<file path="src/rtl/product_load_sequencer.sv">
// Snapshots five product words and writes the non-empty ones in slot order.
// Optional slot-ID check is enabled by defining PRODUCT_ID_CHECK_EN.
module product_load_sequencer #(
  parameter int ID_W    = 3,
  parameter int PRICE_W = 8
) (
  input  logic                    clock,
  input  logic                    reset,
  input  logic                    start,
  input  logic [ID_W+PRICE_W-1:0] p0,
  input  logic [ID_W+PRICE_W-1:0] p1,
  input  logic [ID_W+PRICE_W-1:0] p2,
  input  logic [ID_W+PRICE_W-1:0] p3,
  input  logic [ID_W+PRICE_W-1:0] p4,
  output logic                    wr_valid,
  output logic [2:0]              wr_addr,
  output logic [PRICE_W-1:0]      wr_data,
  input  logic                    wr_ready,
  output logic                    busy,
  output logic                    done,
  output logic [4:0]              skip_mask,
  output logic                    err
);

  localparam int W = ID_W + PRICE_W;

  typedef enum logic [1:0] {
    IDLE,
    ISSUE,
    DONE
  } state_t;

  state_t         state, state_nx;
  logic [2:0]     idx, idx_nx;
  logic [W-1:0]   sh [5];
  logic [W-1:0]   cur;
  logic           empty, bad, skip;
  logic           cap;
  logic [4:0]     mask_nx;
  logic           err_nx;

  always_comb begin
    cur = '0;
    unique case (idx)
      3'd0:    cur = sh[0];
      3'd1:    cur = sh[1];
      3'd2:    cur = sh[2];
      3'd3:    cur = sh[3];
      3'd4:    cur = sh[4];
      default: cur = '0;
    endcase
  end

  assign empty = (cur[PRICE_W-1:0] == '0);

`ifdef PRODUCT_ID_CHECK_EN
  assign bad = !empty && (cur[W-1:PRICE_W] != ID_W'(idx));
`else
  logic unused_id;
  assign unused_id = ^cur[W-1:PRICE_W];
  assign bad = 1'b0;
`endif

  assign skip = empty || bad;

  // Outputs decode registered state only.
  assign wr_valid = (state == ISSUE) && !skip;
  assign wr_addr  = (state == ISSUE) ? idx : 3'd0;
  assign wr_data  = wr_valid ? cur[PRICE_W-1:0] : '0;
  assign busy     = (state != IDLE);
  assign done     = (state == DONE);

  always_comb begin
    state_nx = state;
    idx_nx   = idx;
    mask_nx  = skip_mask;
    err_nx   = err;
    cap      = 1'b0;
    unique case (state)
      IDLE: begin
        if (start) begin
          cap      = 1'b1;
          mask_nx  = '0;
          err_nx   = 1'b0;
          idx_nx   = 3'd0;
          state_nx = ISSUE;
        end
      end
      ISSUE: begin
        if (skip) begin
          mask_nx = skip_mask | (5'b00001 << idx);
          err_nx  = err | bad;
        end
        if (skip || wr_ready) begin
          if (idx == 3'd4) begin
            idx_nx   = 3'd0;
            state_nx = DONE;
          end else begin
            idx_nx = idx + 3'd1;
          end
        end
      end
      DONE: state_nx = IDLE;
      default: state_nx = IDLE;
    endcase
  end

  always_ff @(posedge clock) begin
    if (reset) begin
      state     <= IDLE;
      idx       <= 3'd0;
      skip_mask <= '0;
      err       <= 1'b0;
      for (int i = 0; i < 5; i++) sh[i] <= '0;
    end else begin
      state     <= state_nx;
      idx       <= idx_nx;
      skip_mask <= mask_nx;
      err       <= err_nx;
      if (cap) begin
        sh[0] <= p0;
        sh[1] <= p1;
        sh[2] <= p2;
        sh[3] <= p3;
        sh[4] <= p4;
      end
    end
  end

endmodule
</file>
<file path="config.mk">
export PLATFORM = ihp-sg13g2
export DESIGN_NAME = product_load_sequencer
export DESIGN_NICKNAME = d
export VERILOG_FILES = /design/src/rtl/product_load_sequencer.sv
export SDC_FILE = /design/constraint.sdc
export NUM_CORES = 1
export LEC_CHECK = 0
export BUFFER_PORTS_ARGS = -buffer_cell sg13g2_buf_2
export CAP_MARGIN = 5
export CORE_MARGIN = 20
export CORE_UTILIZATION = 54
export CTS_CLUSTER_DIAMETER = 60
export CTS_CLUSTER_SIZE = 6
export DETAILED_ROUTE_END_ITERATION = 10
export PLACE_DENSITY = 0.9
export SYNTH_ARGS = -nofsm -noshare
export SYNTH_HDL_FRONTEND = slang
export SYNTH_SLANG_ARGS = --single-unit
</file>
<file path="constraint.sdc">
create_clock -name clock -period 1.7 [get_ports clock]
set_input_delay 0.17 -clock clock [delete_from_list [all_inputs] [get_ports clock]]
set_output_delay 0.17 -clock clock [all_outputs]
set_load 0.005 [all_outputs]
</file>
<file path="ihp-sg13g2_excerpts/config.mk">
# Some lines of ihp-sg13g2/config.mk
# A value set with ?= is a default, which the design's own settings replace.
export DONT_USE_CELLS += \
sg13g2_lgcp_1 \
sg13g2_sighold \
sg13g2_slgcp_1 \
sg13g2_dfrbp_2
export IO_PLACER_V ?= Metal2
export IO_PLACER_H ?= Metal3
export CORE_MARGIN ?= 17.5
export PLACE_DENSITY ?= 0.65
export MIN_ROUTING_LAYER    ?= Metal2
export MAX_ROUTING_LAYER    ?= Metal5
</file>
<file path="ihp-sg13g2_excerpts/tech.lef">
# Some lines of ihp-sg13g2/lef/sg13g2_tech.lef
LAYER Metal1
  TYPE ROUTING ;
  DIRECTION HORIZONTAL ;
  PITCH 0.42 ;
  WIDTH 0.16 ;
END Metal1
LAYER Metal2
  TYPE ROUTING ;
  DIRECTION VERTICAL ;
  PITCH 0.48 ;
  WIDTH 0.20 ;
END Metal2
LAYER Metal3
  TYPE ROUTING ;
  DIRECTION HORIZONTAL ;
  PITCH 0.42 ;
  WIDTH 0.20 ;
END Metal3
LAYER Metal4
  TYPE ROUTING ;
  DIRECTION VERTICAL ;
  PITCH 0.48 ;
  WIDTH 0.20 ;
END Metal4
LAYER Metal5
  TYPE ROUTING ;
  DIRECTION HORIZONTAL ;
  PITCH 0.42 ;
  WIDTH 0.20 ;
END Metal5
# Some lines of ihp-sg13g2/lef/sg13g2_stdcell.lef
SITE CoreSite
  CLASS CORE ;
  SIZE 0.48 BY 3.78 ;
END CoreSite
</file>
<file path="ihp-sg13g2_excerpts/setRC.tcl">
# Some lines of ihp-sg13g2/setRC.tcl
# Resistance in kohm and capacitance in pF, per um of wire. Final timing uses extracted values instead.
set_layer_rc -layer Metal2 -resistance 2.53519E-03 -capacitance 1.69121E-04
set_layer_rc -layer Metal3 -resistance 1.54329E-03 -capacitance 1.82832E-04
set_layer_rc -layer Metal4 -resistance 6.31424E-04 -capacitance 1.66454E-04
set_layer_rc -layer Metal5 -resistance 6.84051E-04 -capacitance 8.57431E-05
set_wire_rc -signal -resistance 2.07259E-03 -capacitance 1.73072E-04
set_wire_rc -clock -resistance 2.48603E-03 -capacitance 1.44812E-04
</file>
<file path="ihp-sg13g2_excerpts/cells.lib">
/* Excerpt of the cell library that the flow read, with its values unchanged. It holds, for a
   selection of cell families, the type with the most instances after synthesis (run 1). Some cells
   of the worst setup path after layout (run 1) are included. Some of that path's arcs have their
   delay table, in full. Other cells, attributes and tables are omitted. */
/* ihp-sg13g2/lib/sg13g2_stdcell_typ_1p20V_25C.lib */
library (sg13g2_stdcell_typ_1p20V_25C) {
  delay_model : table_lookup;
  capacitive_load_unit (1,pf);
  leakage_power_unit : "1pW";
  time_unit : "1ns";
  voltage_unit : "1V";
  nom_temperature : 25;
  nom_voltage : 1.2;
  operating_conditions (sg13g2_stdcell_typ_1p20V_25C) {
    process : 1;
    temperature : 25;
    voltage : 1.2;
  }
  lu_table_template (TIMING_DELAY_7x7ds1) {
    variable_1 : input_net_transition;
    variable_2 : total_output_net_capacitance;
  }
  cell (sg13g2_a21oi_1) {
    area : 9.072;
    cell_leakage_power : 114.477;
    pin (Y) {
      direction : "output";
      function : "!((A1*A2)+B1)";
    }
    pin (A1) {
      direction : "input";
      capacitance : 0.00301392;
    }
    pin (A2) {
      direction : "input";
      capacitance : 0.00304949;
    }
    pin (B1) {
      direction : "input";
      capacitance : 0.00287829;
    }
  }
  cell (sg13g2_buf_8) {
    area : 23.5872;
    pin (X) {
      direction : "output";
      function : "A";
      timing () {
        related_pin : "A";
        timing_sense : positive_unate;
        timing_type : combinational;
        cell_fall (TIMING_DELAY_7x7ds1) {
          index_1 ("0.0186, 0.0966, 0.174, 0.3294, 0.6408, 1.263, 2.5074");
          index_2 ("0.001, 0.1872, 0.312, 0.5184, 0.864, 1.44, 2.4");
          values ( \
            "0.0630408, 0.128584, 0.164302, 0.222447, 0.319423, 0.480942, 0.749679", \
            "0.100198, 0.166951, 0.202729, 0.260967, 0.357986, 0.519298, 0.787991", \
            "0.124937, 0.193854, 0.229647, 0.287936, 0.384826, 0.546217, 0.814808", \
            "0.160674, 0.234479, 0.270332, 0.328381, 0.425315, 0.58644, 0.855168", \
            "0.209615, 0.292884, 0.329405, 0.386781, 0.483137, 0.643491, 0.912004", \
            "0.270826, 0.368124, 0.405768, 0.465241, 0.5607, 0.720198, 0.98756", \
            "0.347584, 0.465706, 0.509064, 0.569767, 0.666411, 0.82741, 1.09411" \
          );
        }
      }
    }
    pin (A) {
      direction : "input";
      capacitance : 0.00856578;
    }
  }
  cell (sg13g2_dfrbpq_1) {
    area : 48.9888;
    cell_leakage_power : 510.516;
    pin (Q) {
      direction : "output";
      function : "IQ";
    }
    pin (CLK) {
      direction : "input";
      capacitance : 0.00276968;
    }
    pin (D) {
      direction : "input";
      capacitance : 0.00141962;
    }
    pin (RESET_B) {
      direction : "input";
      capacitance : 0.00508666;
    }
    ff (IQ,IQN) {
      clear : "RESET_B'";
      clocked_on : "CLK";
      next_state : "D";
    }
  }
  cell (sg13g2_nand2_1) {
    area : 7.2576;
    cell_leakage_power : 81.2456;
    pin (Y) {
      direction : "output";
      function : "!(A*B)";
    }
    pin (A) {
      direction : "input";
      capacitance : 0.00288593;
    }
    pin (B) {
      direction : "input";
      capacitance : 0.00297812;
    }
  }
  cell (sg13g2_nor3_2) {
    area : 16.3296;
    pin (Y) {
      direction : "output";
      function : "!(A+B+C)";
      timing () {
        related_pin : "A";
        timing_sense : negative_unate;
        timing_type : combinational;
        cell_rise (TIMING_DELAY_7x7ds1) {
          index_1 ("0.0186, 0.0966, 0.174, 0.3294, 0.6408, 1.263, 2.5074");
          index_2 ("0.001, 0.0468, 0.078, 0.1296, 0.216, 0.36, 0.6");
          values ( \
            "0.0698204, 0.274513, 0.411829, 0.638429, 1.01783, 1.65016, 2.70379", \
            "0.0948904, 0.301871, 0.439684, 0.66699, 1.04692, 1.67923, 2.73304", \
            "0.109775, 0.323608, 0.461461, 0.688967, 1.06903, 1.70201, 2.75691", \
            "0.128533, 0.362803, 0.502901, 0.731004, 1.11134, 1.74478, 2.79978", \
            "0.149125, 0.428172, 0.57874, 0.814054, 1.19694, 1.83053, 2.88534", \
            "0.168562, 0.527175, 0.698296, 0.957682, 1.35908, 2.00138, 3.05584", \
            "0.199321, 0.666973, 0.881741, 1.18385, 1.63132, 2.31513, 3.39595" \
          );
        }
      }
    }
    pin (A) {
      direction : "input";
      capacitance : 0.00575969;
    }
    pin (B) {
      direction : "input";
      capacitance : 0.0057518;
    }
    pin (C) {
      direction : "input";
      capacitance : 0.00557185;
    }
  }
}
</file>
# The excerpt's cells in the synthesized netlist (run 1)
# synth_cell_usage
cell_type	n	total_area_um2
nand2_1	90	653.2
a21oi_1	52	471.7
dfrbpq_1	50	2449.4
types not in the excerpt (25)	144	1496.6
total	336	5070.9

# Cell delays on the worst setup path of the routed design (run 1)
# With extracted wires. A load is pins plus wire; the timer also models wire resistance, so a delay can differ from the table's value at that load.
# layout_path_start
kind	register -> output
launch_clock_arrival_ns	0.2251
# layout_path_arcs
cell_type	pins	edges	input_wire_delay_ns	in_slew_ns	load_pF	cell_delay_ns
dfrbpq_2	CLK to Q	rise to fall	0.0000	0.0459	0.0273	0.2156
buf_8	A to X	fall to fall	0.0003	0.0542	0.0348	0.0917
buf_1	A to X	fall to fall	0.0008	0.0288	0.0140	0.0889
buf_1	A to X	fall to fall	0.0002	0.0517	0.0120	0.0940
a21oi_1	A1 to Y	fall to rise	0.0001	0.0463	0.0071	0.0928
nor3_1	C to Y	rise to fall	0.0001	0.0917	0.0083	0.0689
or4_1	A to X	fall to fall	0.0001	0.0541	0.0235	0.2853
nor3_2	A to Y	fall to rise	0.0004	0.1044	0.0125	0.1484
nor2_2	A to Y	rise to fall	0.0002	0.1275	0.0069	0.0672
buf_2	A to X	fall to fall	0.0001	0.0413	0.0077	0.0807
# layout_path_end
t_arrival_ns	1.4609
t_required_ns	1.5300
slack_ns	0.0691

==> impl_metrics.env, run 1 <==
export IMPL_clock_fmax_mhz=613
export IMPL_ctsHoldBuffers=0
export IMPL_rows=24
export IMPL_clock_power_share=0.169
export IMPL_peakVddDrop_v=0.00531
export IMPL_ys_seq_area_frac=0.483
export IMPL_drv_fanout=0
export IMPL_synthXorXnorAreaFrac=0
export IMPL_overflow=0
export IMPL_num_antenna_cells=0
export IMPL_start_util=0.579
export IMPL_rsz0062_at_grt="true"
export IMPL_drtAntennaViolNets=0
export IMPL_path_cells="buf_8 -> buf_1 -> buf_1 -> a21oi_1 -> nor3_1 -> or4_1 -> nor3_2 -> nor2_2 -> buf_2"
export IMPL_area_growth_pct=24.8
export IMPL_cap_violations=0
export IMPL_max_slew_margin=0.885
export IMPL_die_area_um2=18700
export IMPL_ys_types=28
export IMPL_avgSynthCellArea_um2=15.1
export IMPL_synth_largest_area_cell="dfrbpq_1"
export IMPL_fin_crit_sh=0.959
export IMPL_ios=79
export IMPL_p_per_area_nw_per_um2=430
export IMPL_routedWlPerCell_um=22.9
export IMPL_grt_pass1_vias=2638
export IMPL_clk_pin_slew_worst_paths_ps=50
export IMPL_critPathRequiredTime_ps=1530
export IMPL_yosys_top_cells_count="nand2_1, a21oi_1, dfrbpq_1"
export IMPL_core_um2=8750
export IMPL_p_seq_frac=0.648
export IMPL_p_leak_nw=186
export IMPL_grt_antenna_before_repair=0
export IMPL_internal_power_mw=2.13
export IMPL_critical_path_max_stage_delay_ps=290
export IMPL_yosys_top_cells_area="dfrbpq_1, nand2_1, a21oi_1"
export IMPL_crit_fanout=5
export IMPL_cts_max_level=3
export IMPL_ys_ff_latch=50
export IMPL_numCtsBuffers=9
export IMPL_synthMuxAreaShare=0.0501
export IMPL_critPathLaunchType="register"
export IMPL_grt_usage=0.0803
export IMPL_arrival_ps=1460
export IMPL_synth_simple_area_share=0.248
export IMPL_firstDrtPassIters=4
export IMPL_cp_end_kind="output port"
export IMPL_hold_class="input port to register"
export IMPL_clock_sinks=50
export IMPL_taps=0
export IMPL_fp_dieH_um=137
export IMPL_finalWeightedCongestion=0.526
export IMPL_hpwl_mm=8.89
export IMPL_fin_crit_ps=1630
export IMPL_switchingPower_mw=0.593
export IMPL_yosysWarnings=1
export IMPL_wl_mm=11.2
export IMPL_criticalPathCategory="register to output port"
export IMPL_setup_viol=0
export IMPL_io_buffers=62
export IMPL_vias_per_cell=5.65
export IMPL_netlist_instances=336
export IMPL_path_common_cell="buf_1"
export IMPL_finalMaxSlewViolations=0
export IMPL_drive_gt1_frac=0.176
export IMPL_layout_nets=543
export IMPL_sw_frac_of_total=0.218
export IMPL_drc=0
export IMPL_skew_ps=5.16
export IMPL_power_mw=2.72
export IMPL_cts_tree="built"
export IMPL_finalHoldViolations=0
export IMPL_holdWs_ps=104
export IMPL_grt_pass1_wl_mm=17.1
export IMPL_status="completed"
export IMPL_via_count=2758
export IMPL_clk_path_buf_depth=2
export IMPL_synth_compound_area_frac=0.157
export IMPL_synth_flop_cell="dfrbpq_1"
export IMPL_cts_root_buffer="buf_4"
export IMPL_max_slew_worst_pin_slew_ps=287
export IMPL_synth_top_area_frac=0.483
export IMPL_synth_comb_area_leader="simple AND/OR/NAND/NOR gates"
export IMPL_combPwrFrac=0.183
export IMPL_drt_iter0_markers=190
export IMPL_pre_cts_slack_ps=29.4
export IMPL_cpMaxStageDelayCell="or4_1"
export IMPL_clk_latency_ps=230
export IMPL_die_w_um=137
export IMPL_yosys_cell_count_top_type="nand2_1"
export IMPL_syn_area_um2=5070
export IMPL_grt_max_degree=9
export IMPL_fin_ws_ps=69.1
## per-layer routing
metal	vias up	track usage	wire (µm)
Metal1	1421	-	-
Metal2	1229	0.221	5900
Metal3	106	0.113	4450
Metal4	2	0	794
Metal5	-	0	21
## repair_timing
action	in CTS	in global routing
pin swaps	1	12
resized for setup	4	5
setup buffers	1	9
setup endpoints to repair	2	6
## worst paths after layout
check | startpoint | end | slack (ps) | depth (start not counted)
min reg2reg | skip_mask[1] | skip_mask[1] | 290 | 2
max | idx[1] | wr_valid | 70 | 9
max reg2reg | idx[1] | idx[0] | 80 | 9
min | p4[1] | sh[0][45] | 100 | 3
## power groups by stage
stage / Sequential [mW] / Clock [mW] / Combinational (mW)
2_1_floorplan: 1.76 / 0 / 0.305
3_3_place_gp: 1.78 / 0 / 0.437
3_5_place_dp: 1.79 / 0 / 0.454
4_1_cts: 1.76 / 0.474 / 0.467
5_1_grt: 1.77 / 0.515 / 0.552
6_report: 1.77 / 0.459 / 0.499
## sequential cells by signal, summed over array words and instances, names as in the netlist
name	count
idx	3
sh	40
skip_mask	5
state	2
## worst max-delay path: cells and delay by family (launching register included)
family | cells | cell delay (ps)
flops | 1 | 220
buf+inv | 4 | 350
simple gates | 4 | 580
compound gates | 1 | 90
## cell usage in the layout, fill, tap and decap left out, types with 4 or more instances in the layout
| cell | Yosys | layout |
|---|---|---|
| a21o_1 | 4 | 4 |
| a21oi_1 | 52 | 51 |
| a22oi_1 | 8 | 8 |
| and2_1 | 5 | 5 |
| buf_1 | 19 | 45 |
| buf_2 | 4 | 65 |
| buf_4 | 0 | 11 |
| dfrbpq_1 | 50 | 48 |
| inv_1 | 6 | 11 |
| mux2_1 | 14 | 14 |
| nand2_1 | 90 | 90 |
| nand2b_1 | 4 | 4 |
| nand4_1 | 4 | 4 |
| nor2_1 | 24 | 22 |
| o21ai_1 | 16 | 16 |
| or2_1 | 8 | 8 |
| tiehi | 1 | 50 |
## through the flow
stage / area, µm² / util / TNS [ps] / instances
6_report: 6330 / 0.723 / 0 / 488
5_1_grt: 6330 / 0.723 / -83.2 / 488
4_1_cts: 6240 / 0.712 / 0 / 479
3_5_place_dp: 6050 / 0.691 / 0 / 463
3_3_place_gp: 6050 / 0.691 / 0 / 463
2_1_floorplan: 5430 / - / 0 / 385
## layout make-up
cell class              count  area, µm²
clock buffers               9        131
clock inverters             6       32.7
fillers                   404       2420
inverters                   6       34.5
multi-input cells         253       2340
flip-flops and latches     50       2450
tie cells                  51        370
repair buffers            113        969
## cell families after synthesis
| group | after synthesis |
|---|---|
| flip-flops | 50 |
| AO/OA/AOI/OAI | 83 |
| buffers and inverters | 31 |
| AND/OR/NAND/NOR | 156 |
| multiplexers | 14 |
| other | 2 |
Note: power is estimated with default switching activity, not from simulation.
==> run 2, diff against run 1 <==
--- a/config.mk
+++ b/config.mk
@@ -5,10 +5,11 @@
 export SDC_FILE = /design/constraint.sdc
 export NUM_CORES = 1
 export LEC_CHECK = 0
+export ABC_AREA = 1
 export BUFFER_PORTS_ARGS = -buffer_cell sg13g2_buf_2
 export CAP_MARGIN = 5
 export CORE_MARGIN = 20
-export CORE_UTILIZATION = 54
+export CORE_UTILIZATION = 53
 export CTS_CLUSTER_DIAMETER = 60
 export CTS_CLUSTER_SIZE = 6
 export DETAILED_ROUTE_END_ITERATION = 10
==> run 2 against run 1 <==
Compared with the run above:
- worst setup slack worse by 27 ps
- final cell count down 3.7%
- via count fell by 13%
- sequential share of layout area increased by 3.1 points
- register-to-register slack improved by 130 ps
- non-clock buffer count is 18 lower
- flip-flop and latch count stayed put
- core utilization rose by 0.11 points
- clock power about the same
- largest power group unchanged
- highest routed layer unchanged
==> impl_metrics.env, run 2 <==
export IMPL_status="completed"
export IMPL_wl_metal3_mm=4.10
export IMPL_top_register="sh"
export IMPL_grt_pass1_wl_mm=15.1
export IMPL_routedWlPerCell_um=20.6
export IMPL_max_slew_worst_pin_slew_ps=224
export IMPL_peakVddDrop_v=0.00489
export IMPL_setup_viol=0
export IMPL_rows=23
export IMPL_synth_top_area_frac=0.531
export IMPL_drv_fanout=0
export IMPL_fin_ws_ps=42.1
export IMPL_largest_reg_flops=40
export IMPL_r2r_start="idx[0]"
export IMPL_clk_latency_ps=240
export IMPL_critPathRequiredTime_ps=1530
export IMPL_cp_end_kind="output port"
export IMPL_crit_fanout=8
export IMPL_yosys_top_cells_area="dfrbpq_1, nand2_1, o21ai_1"
export IMPL_switchingPower_mw=0.567
export IMPL_grt_antenna_before_repair=0
export IMPL_sw_frac_of_total=0.213
export IMPL_synth_largest_area_cell="dfrbpq_1"
export IMPL_die_w_um=133
export IMPL_cts_root_buffer="buf_4"
export IMPL_overflow=0
export IMPL_p_leak_nw=166
export IMPL_reg_largest_list="sh (40), skip_mask (5), idx (3)"
export IMPL_drt_iter0_markers=136
export IMPL_wl_metal2_mm=5.15
export IMPL_core_um2=8100
export IMPL_fin_area_um2=5860
export IMPL_timing_rr_end="skip_mask[4]"
export IMPL_fp_dieH_um=133
export IMPL_yosys_top_cells_count="nand2_1, inv_1, dfrbpq_1, o21ai_1, nor2_1"
export IMPL_criticalPathCategory="register to output port"
export IMPL_nFillCells=417
export IMPL_worstRegToRegCells=14
export IMPL_wl_metal4_um=399
export IMPL_clk_path_buf_depth=2
export IMPL_critPathLaunchType="register"
export IMPL_hold_class="input port to register"
export IMPL_numCtsBuffers=9
export IMPL_io_buffers=62
export IMPL_yosysWarnings=1
export IMPL_ys_ff_latch=50
export IMPL_drtAntennaViolNets=0
export IMPL_layout_nets=525
export IMPL_holdPathStages=2
export IMPL_cts_tree="built"
export IMPL_p_seq_frac=0.661
export IMPL_top_layer_used="Metal5"
export IMPL_ys_seq_area_frac=0.531
export IMPL_taps=0
export IMPL_internal_power_mw=2.10
export IMPL_clock_power_share=0.172
export IMPL_drive_gt1_frac=0.219
export IMPL_avgSynthCellArea_um2=14.3
export IMPL_clk_pin_slew_worst_paths_ps=50
export IMPL_placed_cell_area_um2=5560
export IMPL_ctsHoldBuffers=0
export IMPL_die_area_um2=17800
export IMPL_combPwrFrac=0.167
export IMPL_grt_pass1_vias=2374
export IMPL_syn_area_um2=4610
export IMPL_final_common_cell="nand2_1"
export IMPL_wl_mm=9.68
export IMPL_num_antenna_cells=0
export IMPL_grt_max_degree=9
export IMPL_netlist_instances=323
export IMPL_grt_usage=0.0780
export IMPL_finalHoldViolations=0
export IMPL_min_delay_start="reset"
export IMPL_finalWeightedCongestion=0.545
export IMPL_utilization=0.724
export IMPL_yosys_cell_count_top_type="nand2_1"
export IMPL_synth_flop_cell="dfrbpq_1"
export IMPL_skew_ps=4.17
export IMPL_start_util=0.570
export IMPL_pre_cts_slack_ps=130
export IMPL_r2r_setup_slack_ps=210
export IMPL_holdWs_ps=77.4
export IMPL_cap_violations=0
export IMPL_dp_cells=444
export IMPL_max_slew_margin=0.911
export IMPL_ys_types=20
export IMPL_hpwl_mm=7.93
export IMPL_via_count=2386
export IMPL_area_growth_pct=27.1
export IMPL_ios=79
export IMPL_drc=0
export IMPL_instances_no_fill=470
export IMPL_final_cell_mix="nand2_1, buf_2, inv_1"
export IMPL_clock_sinks=50
export IMPL_p_per_area_nw_per_um2=455
export IMPL_finalMaxSlewViolations=0
export IMPL_cts_max_level=3
export IMPL_rsz0062_at_grt="true"
export IMPL_vias_per_cell=5.08
export IMPL_arrival_ps=1490
export IMPL_clock_fmax_mhz=603
export IMPL_fin_crit_ps=1660
export IMPL_fin_crit_sh=0.975
export IMPL_firstDrtPassIters=4
export IMPL_holdPathEnd="state[1]"
-- run 2: cell count changes in the layout (fill, tap and decap cells not counted), sizes merged, moves of 5 or more --
cell | previous run | this run
inv | 12 | 58
or2 | 8 | 0
nand3 | 2 | 21
a21oi | 52 | 8
nor2 | 25 | 39
nand2 | 90 | 81
and2 | 5 | 0
buf | 122 | 104
a22oi | 8 | 0
o21ai | 16 | 50
mux2 | 14 | 0
-- run 2: layout make-up --
type | count | area (µm²) | area share
multi-input combinational | 207 | 1740 | 0.297
inverter | 52 | 285 | 0.0486
tie | 51 | 370 | 0.0631
timing repair buffer | 95 | 847 | 0.144
sequential | 50 | 2450 | 0.419
clock inverter | 6 | 32.7 | 0.00557
clock buffer | 9 | 131 | 0.0223
-- run 2: per-stage QoR --
| step | setup TNS [ps] | power [mW] |
|---|---|---|
| finish | 0 | 2.67 |
| global route | -239 | 2.78 |
| CTS | 0 | 2.64 |
| detailed placement | 0 | 2.18 |
| global placement | 0 | 2.16 |
| floorplan | 0 | 2.04 |
-- run 2: metal layers --
metal	global-route usage	up-vias
Metal5	0	-
Metal4	0.000803	2
Metal3	0.118	71
Metal2	0.205	1028
Metal1	-	1285
-- run 2: kinds of logic (layout without fill, tap and decap cells) --
| family | count (synthesis) | count (layout) | share of synthesized area |
|---|---|---|---|
| simple gates | 149 | 149 | 0.259 |
| buf+inv | 64 | 162 | 0.0924 |
| compound gates | 58 | 58 | 0.114 |
| flops | 50 | 50 | 0.531 |
| other cells | 2 | 51 | 0.00315 |
-- run 2: how the worst max path moves through the flow --
stage                      start      endpoint  slack [ps]  cells after the start
after floorplan           idx[0]        idx[1]         440                     13
after CTS                 idx[1]    wr_data[5]          30                     10
after global placement    idx[1]  skip_mask[1]         210                     14
after global routing      idx[0]    wr_data[5]         -50                     12
after detailed placement  idx[1]  skip_mask[4]         130                     14
final                     idx[0]    wr_data[5]          40                     12
-- run 2: power groups by stage --
stage / Combinational [mW] / Clock [mW] / Sequential [mW]
floorplan: 0.277 / 0 / 1.77
global placement: 0.383 / 0 / 1.78
detailed placement: 0.397 / 0 / 1.78
CTS: 0.403 / 0.470 / 1.76
global route: 0.498 / 0.513 / 1.77
finish: 0.447 / 0.458 / 1.76
-- run 2: worst max-delay path, cell delays in order (launching register included) --
cell and delay (ps):
dfrbpq_2 250, nand2_1 120, nor2_2 100, buf_4 140
nand2_1 80, nand3_1 60, nor2_1 50, nand2_1 60
nor2_2 40, nand2_2 50, nand2_2 120, nor2_2 90
buf_2 100
-- run 2: what timing repair did --
action | 4_1_cts | 5_1_grt
gates cloned | 0 | 0
pin swaps | 1 | 11
endpoints found under the setup margin | 5 | 5
setup buffers | 1 | 10
gates resized for setup | 4 | 12
==> run 3, diff against run 2 <==
--- a/config.mk
+++ b/config.mk
@@ -5,15 +5,16 @@
 export SDC_FILE = /design/constraint.sdc
 export NUM_CORES = 1
 export LEC_CHECK = 0
-export ABC_AREA = 1
 export BUFFER_PORTS_ARGS = -buffer_cell sg13g2_buf_2
 export CAP_MARGIN = 5
+export CELL_PAD_IN_SITES_DETAIL_PLACEMENT = 0
+export CELL_PAD_IN_SITES_GLOBAL_PLACEMENT = 1
 export CORE_MARGIN = 20
-export CORE_UTILIZATION = 53
+export CORE_UTILIZATION = 40
 export CTS_CLUSTER_DIAMETER = 60
 export CTS_CLUSTER_SIZE = 6
 export DETAILED_ROUTE_END_ITERATION = 10
-export PLACE_DENSITY = 0.9
+export PLACE_DENSITY = 0.87
 export SYNTH_ARGS = -nofsm -noshare
 export SYNTH_HDL_FRONTEND = slang
 export SYNTH_SLANG_ARGS = --single-unit
==> run 3 against run 2 <==
Compared with the run above:
- routed wire length grew 13%
- sequential share of layout area down 3.0 points
- count of clock-buffer cells in the layout did not move
- clock power grew 2%
==> impl_metrics.env, run 3 (same netlist as run 1, synthesis figures left out) <==
export IMPL_clock_fmax_mhz=616
export IMPL_holdPathStages=3
export IMPL_sw_frac_of_total=0.217
export IMPL_reg_largest_list="sh (40), skip_mask (5), idx (3)"
export IMPL_criticalPathCategory="register to output port"
export IMPL_p_seq_frac=0.649
export IMPL_critPathLaunchType="register"
export IMPL_die_area_um2=23300
export IMPL_layout_nets=541
export IMPL_grt_pass1_wl_mm=17.3
export IMPL_final_cell_mix="nand2_1, buf_2, a21oi_1"
export IMPL_critPathRequiredTime_ps=1530
export IMPL_drtAntennaViolNets=0
export IMPL_top_register="sh"
export IMPL_firstDrtPassIters=4
export IMPL_skew_ps=5.76
export IMPL_clk_latency_ps=240
export IMPL_worstRegToRegCells=9
export IMPL_cts_root_buffer="buf_4"
export IMPL_io_buffers=62
export IMPL_largest_reg_flops=40
export IMPL_peakVddDrop_v=0.00468
export IMPL_finalHoldViolations=0
export IMPL_path_cells="buf_2 -> mux2_1 -> a22oi_1 -> o21ai_1 -> or4_1 -> nor3_2 -> nor2_2 -> buf_2"
export IMPL_tns_ps=0
export IMPL_min_delay_start="p0[4]"
export IMPL_cap_violations=0
export IMPL_finalWeightedCongestion=0.519
export IMPL_drive_gt1_frac=0.179
export IMPL_drt_iter0_markers=119
export IMPL_taps=0
export IMPL_ios=79
export IMPL_cts_tree="built"
export IMPL_crit_fanout=7
export IMPL_crit_family="simple AND/OR/NAND/NOR gates"
export IMPL_r2r_setup_slack_ps=90
export IMPL_critical_path_max_stage_delay_ps=260
export IMPL_holdPathEnd="sh[0][4]"
export IMPL_combPwrFrac=0.178
export IMPL_drc=0
export IMPL_r2r_start="idx[1]"
export IMPL_routedWlPerCell_um=22.6
export IMPL_ctsHoldBuffers=0
export IMPL_fp_dieH_um=153
export IMPL_drv_fanout=0
export IMPL_power_mw=2.72
export IMPL_area_growth_pct=24.4
export IMPL_fin_crit_sh=0.955
export IMPL_start_util=0.412
export IMPL_numCtsBuffers=9
export IMPL_grt_usage=0.0656
export IMPL_die_w_um=153
export IMPL_switchingPower_mw=0.588
export IMPL_vias_per_cell=5.43
export IMPL_clock_power_share=0.173
export IMPL_num_antenna_cells=0
export IMPL_cp_end_kind="output port"
export IMPL_max_slew_margin=0.888
export IMPL_nFillCells=745
export IMPL_rows=29
export IMPL_max_slew_worst_pin_slew_ps=280
export IMPL_via_count=2639
export IMPL_overflow=0
export IMPL_arrival_ps=1450
export IMPL_hold_class="input port to register"
export IMPL_grt_antenna_before_repair=0
export IMPL_clock_sinks=50
export IMPL_status="completed"
export IMPL_finalMaxSlewViolations=0
export IMPL_timing_rr_end="idx[2]"
export IMPL_hpwl_mm=9.01
export IMPL_p_leak_nw=397
export IMPL_rsz0062_at_grt="true"
export IMPL_cpMaxStageDelayCell="dfrbpq_2"
export IMPL_clk_pin_slew_worst_paths_ps=50
export IMPL_startpoint="idx[1]"
export IMPL_internal_power_mw=2.13
export IMPL_core_um2=12300
export IMPL_final_common_cell="nand2_1"
export IMPL_fin_crit_ps=1620
export IMPL_crit_buf_inv=2
export IMPL_clk_path_buf_depth=2
export IMPL_wl_mm=11.0
export IMPL_setup_viol=0
export IMPL_cts_max_level=3
export IMPL_grt_max_degree=9
export IMPL_grt_pass1_vias=2715
export IMPL_path_common_cell="buf_2"
export IMPL_p_per_area_nw_per_um2=431
## run 3: cell count changes in the layout (fill, tap and decap cells not counted), moves of 5 or more
cell     delta
nand3_1    -19
a21oi_1    +43
buf_1      +16
or2_1       +8
nand2_1    +14
o21ai_1    -34
mux2_1     +14
and2_1      +5
nor2_2      -9
inv_1      -46
a22oi_1     +8
nand2_2     -5
nor2_1      -5
## run 3: tightest hold or removal path: stages
cell and delay (ps):
buf_2 60, nand2_1 30, a21oi_1 40
## run 3: through the flow
stage	instance area [µm²]	hold WS (ps)	setup slack [ps]	cells	util
finish	6310	96.8	76.0	486	0.512
global route	6310	75.5	-44.8	486	0.512
CTS	6240	85.3	9.50	481	0.507
detailed placement	6050	277	18.5	464	0.491
global placement	6050	272	60.5	464	0.491
floorplan	5430	270	278	385	-
## run 3: routing by layer
layer | vias up | part of all wire | wire, µm | GRT usage
Metal3 | 61 | 0.44 | 4870 | 0.105
Metal1 | 1420 | - | - | -
Metal2 | 1156 | 0.51 | 5650 | 0.165
Metal4 | 2 | 0.041 | 451 | 0
Metal5 | - | 0.0011 | 12 | 0
## run 3: repair_timing
item / in CTS / in global routing
setup endpoints to repair: 4 / 4
setup buffers: 2 / 5
resized for setup: 2 / 9
pin swaps: 0 / 6
## run 3: worst max path at each step
stage	slack, ps	cells after the start	end
CTS	9	8	wr_valid
floorplan	280	8	idx[0]
detailed placement	20	9	idx[2]
finish	80	8	wr_valid
global placement	60	10	skip_mask[2]
global route	-40	9	wr_valid
## run 3: layout make-up
cell class,instances,area (µm²),share of cell area
clock buffer,9,131,0.0207
clock inverter,6,32.7,0.00518
multi-input combinational,253,2330,0.369
inverter,6,34.5,0.00546
timing repair buffer,111,958,0.152
tie,51,370,0.0587
sequential,50,2450,0.389
## run 3: power by group through the flow
stage | Combinational (mW) | Sequential (mW) | Clock [mW]
global placement | 0.454 | 1.78 | 0
finish | 0.483 | 1.76 | 0.469
global route | 0.546 | 1.77 | 0.526
detailed placement | 0.462 | 1.79 | 0
CTS | 0.470 | 1.76 | 0.485
floorplan | 0.305 | 1.76 | 0
